`config.mk`:
```
export PLATFORM = ihp-sg13g2
export DESIGN_NAME = uart_cmd_ctrl_flat
export DESIGN_NICKNAME = d
export VERILOG_FILES = /design/src/rtl/uart_cmd_ctrl_if.sv /design/src/rtl/uart_cmd_ctrl.sv /design/src/flat_wrapper.sv
export SDC_FILE = /design/constraint.sdc
export NUM_CORES = 1
export LEC_CHECK = 0
export BUFFER_PORTS_ARGS = -buffer_cell sg13g2_buf_4
export CAP_MARGIN = 25
export CORE_MARGIN = 22
export CORE_UTILIZATION = 30
export DETAILED_ROUTE_END_ITERATION = 8
export PLACE_DENSITY = 0.57
export SLEW_MARGIN = 5
export SYNTH_ARGS = -nofsm -noshare
export SYNTH_HDL_FRONTEND = slang
export SYNTH_SLANG_ARGS = --single-unit
```
`constraint.sdc`:
```
create_clock -name clk -period 2 [get_ports clk]
set_input_delay 0.1 -clock clk [delete_from_list [all_inputs] [get_ports clk]]
set_output_delay 0.1 -clock clk [all_outputs]
set_load 0.02 [all_outputs]
```
`src/rtl/uart_cmd_ctrl_if.sv`:
```
// Signal bundle between the UART byte stream, the actuator bank and uart_cmd_ctrl.
// slave: the controller side; master: the side that feeds and observes it.
interface uart_cmd_ctrl_if;
   logic [7:0] rx_byte;
   logic       rx_done;
   logic       tx_busy;
   logic [7:0] tx_byte;
   logic       tx_start;
   logic [1:0] act_addr;
   logic [7:0] act_data;
   logic       act_wr;
   logic [3:0] act_en;
   logic       frame_err;
   logic [7:0] err_cnt;

   modport master (
      output rx_byte, rx_done, tx_busy,
      input  tx_byte, tx_start, act_addr, act_data, act_wr, act_en, frame_err, err_cnt
   );

   modport slave (
      input  rx_byte, rx_done, tx_busy,
      output tx_byte, tx_start, act_addr, act_data, act_wr, act_en, frame_err, err_cnt
   );
endinterface

```
`src/rtl/uart_cmd_ctrl.sv`:
```
// Framed UART command decoder driving a 4-channel actuator bank with ACK/NAK replies.
// Define UART_CMD_CSUM_EN for a 4-byte frame with a trailing XOR checksum.
module uart_cmd_ctrl #(
   parameter logic [15:0] TIMEOUT_CYC = 16'd1000,
   parameter logic [7:0]  HDR_BYTE    = 8'hA5
) (
   input logic            clk,
   input logic            rst,
   uart_cmd_ctrl_if.slave ctrl_io
);

   localparam logic [3:0] OpWrite  = 4'h1;
   localparam logic [3:0] OpEnable = 4'h2;
   localparam logic [7:0] RespAck  = 8'h06;
   localparam logic [7:0] RespNak  = 8'h15;

   typedef enum logic [2:0] {
      StIdle,
      StGetCmd,
      StGetData,
`ifdef UART_CMD_CSUM_EN
      StGetCsum,
`endif
      StExec,
      StResp
   } state_e;

   state_e      state_q, state_d;
   logic [15:0] tmo_q, tmo_d, tmo_inc;
   logic [3:0]  opcode_q, opcode_d;
   logic [1:0]  chan_q, chan_d;
`ifdef UART_CMD_CSUM_EN
   logic [1:0]  cmd_mid_q, cmd_mid_d;
   logic [7:0]  data_q, data_d;
`endif
   logic [7:0]  tx_byte_q, tx_byte_d;
   logic [1:0]  act_addr_q, act_addr_d;
   logic [7:0]  act_data_q, act_data_d;
   logic        act_wr_q, act_wr_d;
   logic [3:0]  act_en_q, act_en_d;
   logic        frame_err_q, frame_err_d;
   logic [7:0]  err_cnt_q, err_cnt_d;

   logic        tx_start;
   logic        in_get;
   logic        fin;
   logic        err;
   logic [7:0]  fin_data;
   logic        csum_ok;

   // The frame is executed on the edge that latches its final byte, so the actuator
   // strobe, enable update and error pulse are all visible during the EXEC cycle.
`ifdef UART_CMD_CSUM_EN
   assign fin_data = data_q;
   assign csum_ok  = (ctrl_io.rx_byte == (HDR_BYTE ^ {opcode_q, cmd_mid_q, chan_q} ^ data_q));
`else
   assign fin_data = ctrl_io.rx_byte;
   assign csum_ok  = 1'b1;
`endif

   always_comb begin
      state_d     = state_q;
      tmo_d       = tmo_q;
      tmo_inc     = tmo_q + 16'd1;
      opcode_d    = opcode_q;
      chan_d      = chan_q;
`ifdef UART_CMD_CSUM_EN
      cmd_mid_d   = cmd_mid_q;
      data_d      = data_q;
`endif
      tx_byte_d   = tx_byte_q;
      act_addr_d  = act_addr_q;
      act_data_d  = act_data_q;
      act_wr_d    = 1'b0;
      act_en_d    = act_en_q;
      frame_err_d = 1'b0;
      err_cnt_d   = err_cnt_q;
      tx_start    = 1'b0;
      in_get      = 1'b0;
      fin         = 1'b0;
      err         = 1'b0;

      case (state_q)
         StIdle: begin
            tmo_d = '0;
            if (ctrl_io.rx_done && (ctrl_io.rx_byte == HDR_BYTE)) begin
               state_d = StGetCmd;
            end
         end
         StGetCmd: begin
            in_get = 1'b1;
            if (ctrl_io.rx_done) begin
               opcode_d  = ctrl_io.rx_byte[7:4];
               chan_d    = ctrl_io.rx_byte[1:0];
`ifdef UART_CMD_CSUM_EN
               cmd_mid_d = ctrl_io.rx_byte[3:2];
`endif
               state_d   = StGetData;
            end
         end
         StGetData: begin
            in_get = 1'b1;
            if (ctrl_io.rx_done) begin
`ifdef UART_CMD_CSUM_EN
               data_d  = ctrl_io.rx_byte;
               state_d = StGetCsum;
`else
               fin     = 1'b1;
               state_d = StExec;
`endif
            end
         end
`ifdef UART_CMD_CSUM_EN
         StGetCsum: begin
            in_get = 1'b1;
            if (ctrl_io.rx_done) begin
               fin     = 1'b1;
               state_d = StExec;
            end
         end
`endif
         StExec: begin
            state_d = StResp;
         end
         StResp: begin
            if (!ctrl_io.tx_busy) begin
               // Reset in this cycle must suppress the request, not just the next state.
               tx_start = !rst;
               state_d  = StIdle;
            end
         end
         default: begin
            state_d = StIdle;
         end
      endcase

      if (in_get) begin
         if (ctrl_io.rx_done) begin
            tmo_d = '0;
         end else if (tmo_inc >= TIMEOUT_CYC) begin
            tmo_d   = '0;
            err     = 1'b1;
            state_d = StIdle;
         end else begin
            tmo_d = tmo_inc;
         end
      end

      if (fin) begin
         tx_byte_d = RespAck;
         if (!csum_ok) begin
            tx_byte_d = RespNak;
            err       = 1'b1;
         end else if (opcode_q == OpWrite) begin
            act_wr_d   = 1'b1;
            act_addr_d = chan_q;
            act_data_d = fin_data;
         end else if (opcode_q == OpEnable) begin
            act_en_d[chan_q] = fin_data[0];
         end else begin
            tx_byte_d = RespNak;
            err       = 1'b1;
         end
      end

      if (err) begin
         frame_err_d = 1'b1;
         if (err_cnt_q != 8'hFF) begin
            err_cnt_d = err_cnt_q + 8'd1;
         end
      end
   end

   always_ff @(posedge clk) begin
      if (rst) begin
         state_q     <= StIdle;
         tmo_q       <= '0;
         opcode_q    <= '0;
         chan_q      <= '0;
`ifdef UART_CMD_CSUM_EN
         cmd_mid_q   <= '0;
         data_q      <= '0;
`endif
         tx_byte_q   <= '0;
         act_addr_q  <= '0;
         act_data_q  <= '0;
         act_wr_q    <= 1'b0;
         act_en_q    <= '0;
         frame_err_q <= 1'b0;
         err_cnt_q   <= '0;
      end else begin
         state_q     <= state_d;
         tmo_q       <= tmo_d;
         opcode_q    <= opcode_d;
         chan_q      <= chan_d;
`ifdef UART_CMD_CSUM_EN
         cmd_mid_q   <= cmd_mid_d;
         data_q      <= data_d;
`endif
         tx_byte_q   <= tx_byte_d;
         act_addr_q  <= act_addr_d;
         act_data_q  <= act_data_d;
         act_wr_q    <= act_wr_d;
         act_en_q    <= act_en_d;
         frame_err_q <= frame_err_d;
         err_cnt_q   <= err_cnt_d;
      end
   end

   assign ctrl_io.tx_byte   = tx_byte_q;
   assign ctrl_io.tx_start  = tx_start;
   assign ctrl_io.act_addr  = act_addr_q;
   assign ctrl_io.act_data  = act_data_q;
   assign ctrl_io.act_wr    = act_wr_q;
   assign ctrl_io.act_en    = act_en_q;
   assign ctrl_io.frame_err = frame_err_q;
   assign ctrl_io.err_cnt   = err_cnt_q;

endmodule
```
`src/flat_wrapper.sv`:
```
// flat-port wrapper written by rule: the top's interface ports become plain ports
module uart_cmd_ctrl_flat 
#(
   parameter logic [15:0] TIMEOUT_CYC = 16'd1000,
   parameter logic [7:0]  HDR_BYTE    = 8'hA5
)
  (clk, rst, ctrl_io_rx_byte, ctrl_io_rx_done, ctrl_io_tx_busy, ctrl_io_tx_byte, ctrl_io_tx_start, ctrl_io_act_addr, ctrl_io_act_data, ctrl_io_act_wr, ctrl_io_act_en, ctrl_io_frame_err, ctrl_io_err_cnt);
  uart_cmd_ctrl_if ctrl_io_i ();
  input logic clk;
  input logic rst;
  input wire logic [$bits(ctrl_io_i.rx_byte)-1:0] ctrl_io_rx_byte;
  input wire logic [$bits(ctrl_io_i.rx_done)-1:0] ctrl_io_rx_done;
  input wire logic [$bits(ctrl_io_i.tx_busy)-1:0] ctrl_io_tx_busy;
  output wire logic [$bits(ctrl_io_i.tx_byte)-1:0] ctrl_io_tx_byte;
  output wire logic [$bits(ctrl_io_i.tx_start)-1:0] ctrl_io_tx_start;
  output wire logic [$bits(ctrl_io_i.act_addr)-1:0] ctrl_io_act_addr;
  output wire logic [$bits(ctrl_io_i.act_data)-1:0] ctrl_io_act_data;
  output wire logic [$bits(ctrl_io_i.act_wr)-1:0] ctrl_io_act_wr;
  output wire logic [$bits(ctrl_io_i.act_en)-1:0] ctrl_io_act_en;
  output wire logic [$bits(ctrl_io_i.frame_err)-1:0] ctrl_io_frame_err;
  output wire logic [$bits(ctrl_io_i.err_cnt)-1:0] ctrl_io_err_cnt;
  assign ctrl_io_i.rx_byte = ctrl_io_rx_byte;
  assign ctrl_io_i.rx_done = ctrl_io_rx_done;
  assign ctrl_io_i.tx_busy = ctrl_io_tx_busy;
  assign ctrl_io_tx_byte = ctrl_io_i.tx_byte;
  assign ctrl_io_tx_start = ctrl_io_i.tx_start;
  assign ctrl_io_act_addr = ctrl_io_i.act_addr;
  assign ctrl_io_act_data = ctrl_io_i.act_data;
  assign ctrl_io_act_wr = ctrl_io_i.act_wr;
  assign ctrl_io_act_en = ctrl_io_i.act_en;
  assign ctrl_io_frame_err = ctrl_io_i.frame_err;
  assign ctrl_io_err_cnt = ctrl_io_i.err_cnt;
  uart_cmd_ctrl #(.TIMEOUT_CYC(TIMEOUT_CYC), .HDR_BYTE(HDR_BYTE)) u_core (.clk(clk), .rst(rst), .ctrl_io(ctrl_io_i));
endmodule
```
* Word-level counts from Yosys, hierarchy flattened
Cells that the tools add are included.
** Word-level totals
- Register bits after elaboration :: 57
- Latch bits :: 0
- Bits in writable memories :: 0
- Bits in read-only memories :: 0
- Input port bits :: 12
- Output and inout port bits :: 33
- Memories kept :: 0
** Cells by class
- Add/sub/neg operators :: 2
- Multipliers :: 0
- Div/mod/pow operators :: 0
- $lt $le $gt $ge :: 3
- Eq/ne operators :: 8
- Shifts and indexed selects :: 0
- Mux-type cells :: 30
- Bitwise gates (word level) :: 2
- Reductions and logical operators :: 11
** Operators with widths (number)
- $mux W16 :: 4
- $mux W3 :: 7
- $add A16 B1 Y16 const B :: 1
- $ge A16 B10 Y1 const B :: 1
- $pmux W3 S5 :: 1
- $mux W1 :: 14
- $add A8 B1 Y8 const B :: 1
- $eq A8 B8 Y1 const B :: 1
- $mux W8 :: 1
- $ne A8 B8 Y1 const B :: 1
- $eq A3 B2 Y1 const B :: 2
- $reduce_and A2 Y1 :: 3
- $mux W5 :: 1
- $bwmux W4 :: 1
- $eq A4 B1 Y1 const B :: 1
- $eq A4 B2 Y1 const B :: 1
- $reduce_or A2 Y1 :: 2
- $eq A3 B1 Y1 const B :: 1
- $eq A3 B3 Y1 const B :: 1
- $logic_not A3 Y1 :: 1
- $lt A2 B3 Y1 const B :: 1
- $reduce_and A3 Y1 :: 1
- $demux W1 S2 :: 1
- $ge A2 B1 Y1 const B :: 1
- other kinds (4) :: 6

* Longest topological paths before layout
Gate-level depths: netlist (run 1).
- Depth after elaboration :: 9
- Gate-level depth with buffers :: 7
- Gate-level depth less buffers :: 5

* Worst setup path after synthesis (run 1)
Ideal clock, no wire load.
- Path type :: flip-flop to flip-flop
- Start point :: register u_core.state_q[1]
- End point :: register u_core.err_cnt_q[2], in the netlist u_core.ctrl_io.err_cnt[2]
- Arrival time :: 1.066 ns
- Path slack :: 0.813 ns
- Cell stages (with the launch flop) :: 8
- Buffers on the path :: 2
- Clock period less this slack :: 1.187 ns
- Cell sequence :: dfrbpq_1 > buf_16 > nor2b_2 > nand3_1 > or2_1 > buf_4 > a21oi_1 > mux2_1
** Between the ends
- Word-level cells in the longest chain between the ends :: 8
** Ends and longest elaborated chain
- start: declaration :: line uart_cmd_ctrl.sv:28 : state_e state_q, state_d;
- start signal: assignment :: line uart_cmd_ctrl.sv:176 : state_q <= StIdle;
- start signal: assignment :: line uart_cmd_ctrl.sv:192 : state_q <= state_d;
- $eq A3 B1 Y1 or $eq A3 B2 Y1 (tied branches) :: line uart_cmd_ctrl.sv:83 : case (state_q)
- $reduce_or A2 Y1 (no source line)
- $mux W1 :: line uart_cmd_ctrl.sv:83
- $mux W1 :: line uart_cmd_ctrl.sv:137 : if (in_get) begin
- $mux W1 :: line uart_cmd_ctrl.sv:158 : end else if (opcode_q == OpEnable) begin
- $mux W1 :: line uart_cmd_ctrl.sv:154 : end else if (opcode_q == OpWrite) begin
- $mux W1 * :: line uart_cmd_ctrl.sv:149 : if (fin) begin
- $reduce_and A2 Y1 (no source line) *
- end signal: assignment :: line uart_cmd_ctrl.sv:206 : err_cnt_q <= err_cnt_d;
- end: declaration :: line uart_cmd_ctrl.sv:42 : logic [7:0] err_cnt_q, err_cnt_d;
Every way passes the cells marked *; elsewhere a longest branch is shown, timed or not.
A chain may end at the register's enable or synchronous reset.

* Worst setup path after layout (run 1)
- Start point :: register u_core.tmo_q[0]
- End point :: register u_core.err_cnt_q[3], in the netlist u_core.ctrl_io.err_cnt[3]
** Between the ends
- Word-level cells in the longest chain between the ends :: 9
** Ends and longest elaborated chain
- start: declaration :: line uart_cmd_ctrl.sv:29 : logic [15:0] tmo_q, tmo_d, tmo_inc;
- start signal: assignment :: line uart_cmd_ctrl.sv:193 : tmo_q <= tmo_d;
- $add A16 B1 Y16 * :: line uart_cmd_ctrl.sv:64 : tmo_inc = tmo_q + 16'd1;
- $ge A16 B10 Y1 * :: line uart_cmd_ctrl.sv:140 : end else if (tmo_inc >= TIMEOUT_CYC) begin
- $mux W1 * :: line uart_cmd_ctrl.sv:140
- $mux W1 * :: line uart_cmd_ctrl.sv:138 : if (ctrl_io.rx_done) begin
- $mux W1 * :: line uart_cmd_ctrl.sv:137
- $mux W1 :: line uart_cmd_ctrl.sv:158
- $mux W1 :: line uart_cmd_ctrl.sv:154
- $mux W1 * :: line uart_cmd_ctrl.sv:149
- $reduce_and A2 Y1 (no source line) *
Marks and branches as above.

==> out/qor.yml, run 1 <==
yosys_warnings: 1
peakVddDrop_mv: 2.941
synthCells: 279
synthMostInstantiatedCell: "dfrbpq_1"
ys_seq_area_share_pct: 50.57
critPathArrivalTime_ns: 1.48
core_um2: 14690
fillers: 964
synth_commonest_cells: "dfrbpq_1 (46), a21oi_1 (37), nand2_1 (35)"
drc: 0
finalCriticalPeriod_ns: 1.389
cts_tree: "done"
drive_gt1_share_pct: 15.01
finish.utilization_pct: 37.09
drv_cap: 0
die_height_um: 165.9
antenna_found_initial: 0
synth_top_cell_by_area: "dfrbpq_1"
path_class: "register to register"
hpwlAfterDp_um: 6598
synth.top_cells.by_area: "dfrbpq_1 (51%), a21oi_1 (7.5%), nand2_1 (5.7%)"
die_w_um: 165.9
maxSlewHeadroom_pct: 85.87
comb_power_share_pct: 2.9
cp_slowest_stage_delay_ns: 0.31
fp-row-count: 32
rsz0062_at_grt: "no"
initial_utilization_pct: 30.34
intPower_mw: 1.424
wirelength_um: 8436
fin_skew_ns: 0.005587
final_antenna_net_count: 0
leakage_nw: 593.7
numClockSinks: 46
syn_area_um2: 4456
fmax_mhz: 720.1
holdWs_ns: 0.03922
syn_to_final_growth_pct: 22.27
overflow: 0
tightest_slew_ns: 0.3544
tapCellCount: 0
insertion_delay_ns: 0.23
switching_share_pct: 14.68
report.final.setup_viol: 0
grt_pass1_vias: 2050
worst-path-max-fanout: 8
final_area_um2: 5449
start_kind: "register"
p_clk_share_pct: 22.8
postCtsSetupRepairBufs: 0
vias: 2026
pwr-share-seq_pct: 74.3
switching_power_uw: 245.0
avgViaCountPerCell: 5.432
worstPathCellList: "and3_1 > or3_1 > nand3_1 > or2_1 > a221oi_1"
power_density_nw_per_um2: 306.4
ys_dominant_reg_cell: "dfrbpq_1"
final_nets: 385
io-pin-count: 45
end_kind: "register"
hold_viol: 0
status: "finished clean"
design.die.area_um2: 27510
place_congestion: 0.4937
crit_required_ns: 2.09
dr.pass1.iters: 4
port_buffers: 40
drtIter0Drc: 92
root_buffer: "buf_4"
synth_seq_cells: 46
clkTransAtPathRegs_ns: 0.05
avgSynthCellArea_um2: 15.97
antennaDiodeCount: 0
hold_path_class: "input pin to register"
synth.distinct_cells: 35
grt_pass1_wl_um: 13310
cts_buffer_depth: 2
finalNonFillerCells: 373
drv_fanout: 0
period_share_pct: 69.44
grt.total_usage_pct: 4.275
yosysTopAreaCellShare_pct: 50.57
post_cts_resized: 0
final_max_slew_viol_count: 0
cp_slowest_cell: "nand3_1"
drt-wirelength-per-cell_um: 22.62
grt_max_degree: 9
setup_tns_ns: 0
placed_cells: 361
cts_buffers: 9
post_dp_cell_area_um2: 5291
htreeDepth: 3
==> cells by family (layout without fill, tap and decap cells) <==
group	after synthesis	count (layout)	share of synthesized area, %
other	2	50	0.3257
DFF	46	46	50.57
and+or+nand+nor	130	130	26.30
buffers and inverters	36	82	6.270
AOI/OAI and AO/OA	53	53	11.81
muxes	10	10	4.072
xor gates and xnor gates	2	2	0.6515
==> state kept, by name, summed over array words and instances (netlist names), 2 cells and up <==
register                 flops
u_core.tmo_q                10
u_core.ctrl_io.act_data      8
u_core.ctrl_io.err_cnt       8
u_core.ctrl_io.act_en        4
u_core.opcode_q              4
u_core.ctrl_io.tx_byte       3
u_core.state_q               3
u_core.chan_q                2
u_core.ctrl_io.act_addr      2
==> path summary, 6_finish.rpt <==
path	from	endpoint	slack, ns	cells past startpoint
setup reg to reg	u_core.tmo_q[0]	u_core.ctrl_io.err_cnt[3]	0.61	5
hold reg to reg	u_core.ctrl_io.act_addr[1]	u_core.ctrl_io.act_addr[1]	0.31	2
setup / recovery	u_core.tmo_q[0]	u_core.ctrl_io.err_cnt[3]	0.61	5
hold / removal	ctrl_io_rx_byte[6]	u_core.ctrl_io.act_data[6]	0.04	3
==> critical path, delay by kind of cell (launching register included) <==
kind	cells	cell delay, ns
flops	1	0.23
compound gates	1	0.13
simple gates	4	0.88
==> metrics by stage <==
step	setup WS, ns	power [mW]
after floorplan	0.8126	1.283
after global placement	0.6513	1.304
after detailed placement	0.6260	1.303
after CTS	0.6090	1.688
after global routing	0.5021	1.728
final	0.6113	1.670
==> area by class of cell <==
type | count | area (µm²) | share of cell area (%)
tie cells | 50 | 362.9 | 6.660
repair buffers | 53 | 684.0 | 12.55
clock inverters | 2 | 10.89 | 0.1998
multi-input cells | 195 | 1909 | 35.03
inverters | 18 | 97.98 | 1.798
flip-flops and latches | 46 | 2253 | 41.36
clock buffers | 9 | 130.6 | 2.398
==> timing repair <==
action                                 CTS  global route
endpoints found under the hold margin    1             0
hold buffers                             1             0
setup endpoints to repair                0             0
==> layout by cell type, fill, tap and decap left out, types with 2 or more instances in the layout <==
| cell | n |
|---|---|
| and3_1 | 2 |
| and4_1 | 4 |
| o21ai_1 | 6 |
| buf_4 | 49 |
| inv_1 | 20 |
| nor3_1 | 15 |
| or2_1 | 3 |
| a21oi_1 | 37 |
| nor2b_1 | 15 |
| nor2_1 | 19 |
| mux2_1 | 10 |
| nand2_1 | 35 |
| nand2b_1 | 4 |
| tiehi | 46 |
| buf_1 | 12 |
| tielo | 4 |
| dfrbpq_1 | 46 |
| nor4_2 | 2 |
| nand3_1 | 7 |
| and2_1 | 10 |
| nand4_1 | 7 |
| a22oi_1 | 2 |
| a221oi_1 | 5 |
| nor4_1 | 2 |
| a21oi_2 | 2 |
==> power groups by stage <==
stage	sequential (mW)	clock [mW]	combinational, mW
3_5_place_dp	1.26	0	0.0460
2_1_floorplan	1.26	0	0.0251
5_1_grt	1.24	0.436	0.0555
4_1_cts	1.24	0.402	0.0474
3_3_place_gp	1.26	0	0.0461
6_report	1.24	0.381	0.0483
==> metal layers <==
metal | track usage [%] | up-vias | part of all wire [%] | wire (µm)
Metal2 | 11.56 | 877 | 58 | 4892
Metal3 | 6.189 | 27 | 41 | 3427
Metal4 | 0 | 0 | 1.4 | 115
Metal5 | 0 | - | 0 | 0
Metal1 | - | 1122 | - | -
(Power assumes the default switching activity.)
==> inputs of run 2 (changes only) <==
Settings changed: ABC_AREA set to 1, PLACE_DENSITY 0.57 to 0.6.
Clock period 2 ns to 1.2 ns, I/O delays scaled along.
==> run 2 against run 1 <==
The flow now finishes with violations (negative setup slack). Worst hold slack got worse by 0.0052 ns. Worst setup slack got worse by 0.83 ns. Total power rose by 70%. Count of clock-buffer cells in the layout is 5 higher. Design area up 8.8%. Area after synthesis fell by 6.8%. Fmax fell by 2.2%. Critical path type unchanged. Critical endpoint is now u_core.tmo_q[1]. Via count is 5.8% higher.
==> out/qor.yml, run 2 <==
status: "finished, violations left"  # was finished clean
violations: "negative setup slack"
final_nets: 450  # was 385
holdWs_ns: 0.03400  # was 0.03922 ns
synthCells: 279  # unchanged
grt.metal2_usage_pct: 10.59  # was 11.56%
hold_path_class: "input pin to register"  # unchanged
yosysTopAreaCellShare_pct: 54.24  # was 50.57%
whs_endpoint: "u_core.opcode_q[2]"  # was u_core.ctrl_io.act_data[6]
synth.distinct_cells: 26  # was 35
r2r_cells: 12  # was 5
drc: 0  # unchanged
core_um2: 13340  # was 14,690 µm²
start_kind: "register"  # unchanged
pwr-share-seq_pct: 73.0  # was 74.3%
register_area_um2: 2263  # was 2253 µm²
initial_utilization_pct: 31.16  # was 30.34%
cts_buffer_depth: 2  # unchanged
finish.utilization_pct: 44.45  # was 37.09%
layout_setup_ws_ns: -0.2195  # was 0.6113 ns
insertion_delay_ns: 0.23  # about the same
synth.top_cells.by_area: "dfrbpq_1 (54%), a21oi_1 (9.2%), inv_1 (6.0%)"  # was dfrbpq_1 (51%), a21oi_1 (7.5%), nand2_1 (5.7%)
setup_tns_ns: -3.478  # was 0 ns
drtIter0Drc: 96  # was 92
tapCellCount: 0  # unchanged
port_buffers: 40  # unchanged
p_clk_share_pct: 23.9  # was 22.8%
period_share_pct: 118.3  # was 69.44%
largest-register: "u_core.tmo_q"  # unchanged
vias: 2143  # was 2,026
r2r-start: "u_core.tmo_q[1]"  # was u_core.tmo_q[0]
multi_input_area_um2: 1584  # was 1909 µm²
leakage_nw: 488.4  # was 593.7 nW
maxSlewHeadroom_pct: 90.74  # was 85.87%
rsz0062_at_grt: "yes"  # was no
grt.total_usage_pct: 4.213  # was 4.275%
synth_top_cell_by_area: "dfrbpq_1"  # unchanged
synth_commonest_cells: "dfrbpq_1 (46), inv_1 (46), a21oi_1 (42)"  # was dfrbpq_1 (46), a21oi_1 (37), nand2_1 (35)
hpwlAfterDp_um: 6148  # was 6598 µm
cts_buffers: 9  # unchanged
use_metal3_pct: 6.638  # was 6.189%
crit_required_ns: 1.31  # was 2.09 ns
largest_register_ffs: 10  # unchanged
wirelength_metal2_um: 4258  # was 4892 µm
holdPathStages: 3  # unchanged
fp-row-count: 30  # was 32
yosys_warnings: 1  # unchanged
syn_to_final_growth_pct: 42.66  # was 22.27%
design.die.area_um2: 26140  # was 27,510 µm²
r2r_slack_ns: -0.22  # was 0.61 ns
final_cell_mix: "buf_1 (62), buf_4 (50), inv_1 (48), tiehi (46), dfrbpq_1 (41)"  # was buf_4 (49), dfrbpq_1 (46), tiehi (46), a21oi_1 (37), nand2_1 (35)
grt_max_degree: 9  # unchanged
overflow: 0  # unchanged
power_density_nw_per_um2: 477.4  # was 306.4 nW/µm²
comb_power_share_pct: 3.0  # was 2.9%
fin_skew_ns: 0.006866  # was 0.005587 ns
worst-path-max-fanout: 5  # was 8
grt_pass1_wl_um: 12460  # was 13,310 µm
clkTransAtPathRegs_ns: 0.05  # about the same
tightest_slew_ns: 0.2321  # was 0.3544 ns
final_max_slew_viol_count: 0  # unchanged
htreeDepth: 3  # unchanged
drv_fanout: 0  # unchanged
die_height_um: 161.7  # was 165.9 µm
die_w_um: 161.7  # was 165.9 µm
metal3_length_um: 3361  # was 3427 µm
cts_tree: "done"  # unchanged
grt.busiest_layer: "Metal2"  # unchanged
io-pin-count: 45  # unchanged
report.final.setup_viol: 21  # was 0
layout_commonest_cell: "buf_1"  # was buf_4
root_buffer: "buf_4"  # unchanged
drt-wirelength-per-cell_um: 17.68  # was 22.62 µm
antenna_found_initial: 0  # unchanged
antennaDiodeCount: 0  # unchanged
finalCriticalPeriod_ns: 1.420  # was 1.389 ns
fillers: 842  # was 964
critPathArrivalTime_ns: 1.53  # was 1.48 ns
synth_seq_cells: 46  # unchanged
numClockSinks: 46  # unchanged
grt_pass1_vias: 2157  # was 2,050
wirelength_um: 7832  # was 8436 µm
end_kind: "register"  # unchanged
avgViaCountPerCell: 4.837  # was 5.432
fmax_mhz: 704.5  # was 720.1 MHz
intPower_mw: 2.424  # was 1.424 mW
place_congestion: 0.4875  # was 0.4937
hold_viol: 0  # unchanged
dr.pass1.iters: 4  # unchanged
ys_dominant_reg_cell: "dfrbpq_1"  # unchanged
grt.metal4_usage_pct: 0.1047  # was 0%
switching_share_pct: 14.35  # was 14.68%
timing.rr.end: "u_core.tmo_q[1]"  # was u_core.ctrl_io.err_cnt[3]
wl_metal4_um: 212  # was 115 µm
avgSynthCellArea_um2: 14.89  # was 15.97 µm²
drive_gt1_share_pct: 20.77  # was 15.01%
switching_power_uw: 406.1  # was 245.0 µW
syn_area_um2: 4155  # was 4456 µm²
drv_cap: 0  # unchanged
ys_seq_area_share_pct: 54.24  # was 50.57%
peakVddDrop_mv: 7.375  # was 2.941 mV
final_antenna_net_count: 0  # unchanged
path_class: "register to register"  # unchanged
min-delay-start: "ctrl_io_rx_byte[6]"  # unchanged
run 2: cell types whose count changed in the layout (fill, tap and decap cells not counted), sizes merged, moves of 4 or more:
| cell | previous run | this run |
|---|---|---|
| nand4 | 7 | 1 |
| and2 | 10 | 1 |
| o21ai | 6 | 23 |
| mux2 | 10 | 0 |
| inv | 20 | 50 |
| or2 | 4 | 0 |
| and4 | 4 | 0 |
| buf | 61 | 125 |
| nor3 | 16 | 10 |
| nor2b | 16 | 5 |
| nand3 | 7 | 21 |
| a221oi | 5 | 0 |
run 2: worst max path at each step:
stage / end / from / cells after the start
final: u_core.tmo_q[1] / u_core.tmo_q[1] / 12
after floorplan: u_core.ctrl_io.err_cnt[6] / u_core.tmo_q[0] / 12
after global routing: u_core.ctrl_io.err_cnt[2] / u_core.tmo_q[1] / 13
after global placement: u_core.ctrl_io.err_cnt[2] / u_core.tmo_q[0] / 14
after detailed placement: u_core.ctrl_io.err_cnt[2] / u_core.tmo_q[1] / 14
after CTS: u_core.ctrl_io.err_cnt[2] / u_core.tmo_q[0] / 12
run 2: through the flow:
step / setup slack [ns] / cells / cell area (µm²) / total power, mW
floorplan: -0.07310 / 327 / 4511 / 2.143
global placement: -0.1546 / 415 / 5449 / 2.176
detailed placement: -0.2013 / 415 / 5449 / 2.176
CTS: -0.1771 / 437 / 5759 / 2.866
global route: -0.3362 / 443 / 5928 / 2.927
finish: -0.2195 / 443 / 5928 / 2.830
run 2: area by class of cell:
| type | count | share of cell area [%] |
|---|---|---|
| repair buffers | 113 | 21.52 |
| multi-input cells | 170 | 26.72 |
| clock inverters | 2 | 0.1837 |
| clock buffers | 14 | 2.816 |
| tie cells | 50 | 6.122 |
| flip-flops and latches | 46 | 38.17 |
| inverters | 48 | 4.469 |
run 2: worst max-delay path: stages (launching register included):
cell and delay, ns:
dfrbpq_2 0.19, nand2_2 0.07, nor3_2 0.11, nand4_1 0.12, buf_2 0.11, xnor2_1 0.10, nand2_1 0.05, nand2_2 0.06
buf_1 0.08, nor3_2 0.14, o21ai_1 0.09, buf_4 0.11, nor3_2 0.06
run 2: cells by family after synthesis:
logic type / share of synthesized area [%]
and+or+nand+nor: 20.48
AOI/OAI and AO/OA: 14.50
buffers and inverters: 9.039
DFF: 54.24
xor gates and xnor gates: 1.397
other: 0.3493
run 2: power groups by stage:
stage	Clock [mW]	Combinational [mW]	Sequential (mW)
6_report	0.677	0.0860	2.07
3_3_place_gp	0	0.0797	2.10
5_1_grt	0.766	0.0988	2.06
2_1_floorplan	0	0.0470	2.10
4_1_cts	0.717	0.0836	2.06
3_5_place_dp	0	0.0806	2.10
run 2: repair_timing:
action / CTS / global route
endpoints found under the setup margin: 21 / 35
pin swaps: 2 / 5
resized for setup: 13 / 14
setup buffers: 4 / 6
endpoints found under the hold margin: 4 / 0
hold buffers: 2 / 0
run 2: per-layer routing:
layer   vias to the layer above  share of wire [%]
Metal4                        0                2.7
Metal2                      900                 54
Metal5                        -                  0
Metal1                     1206                  -
Metal3                       37                 43
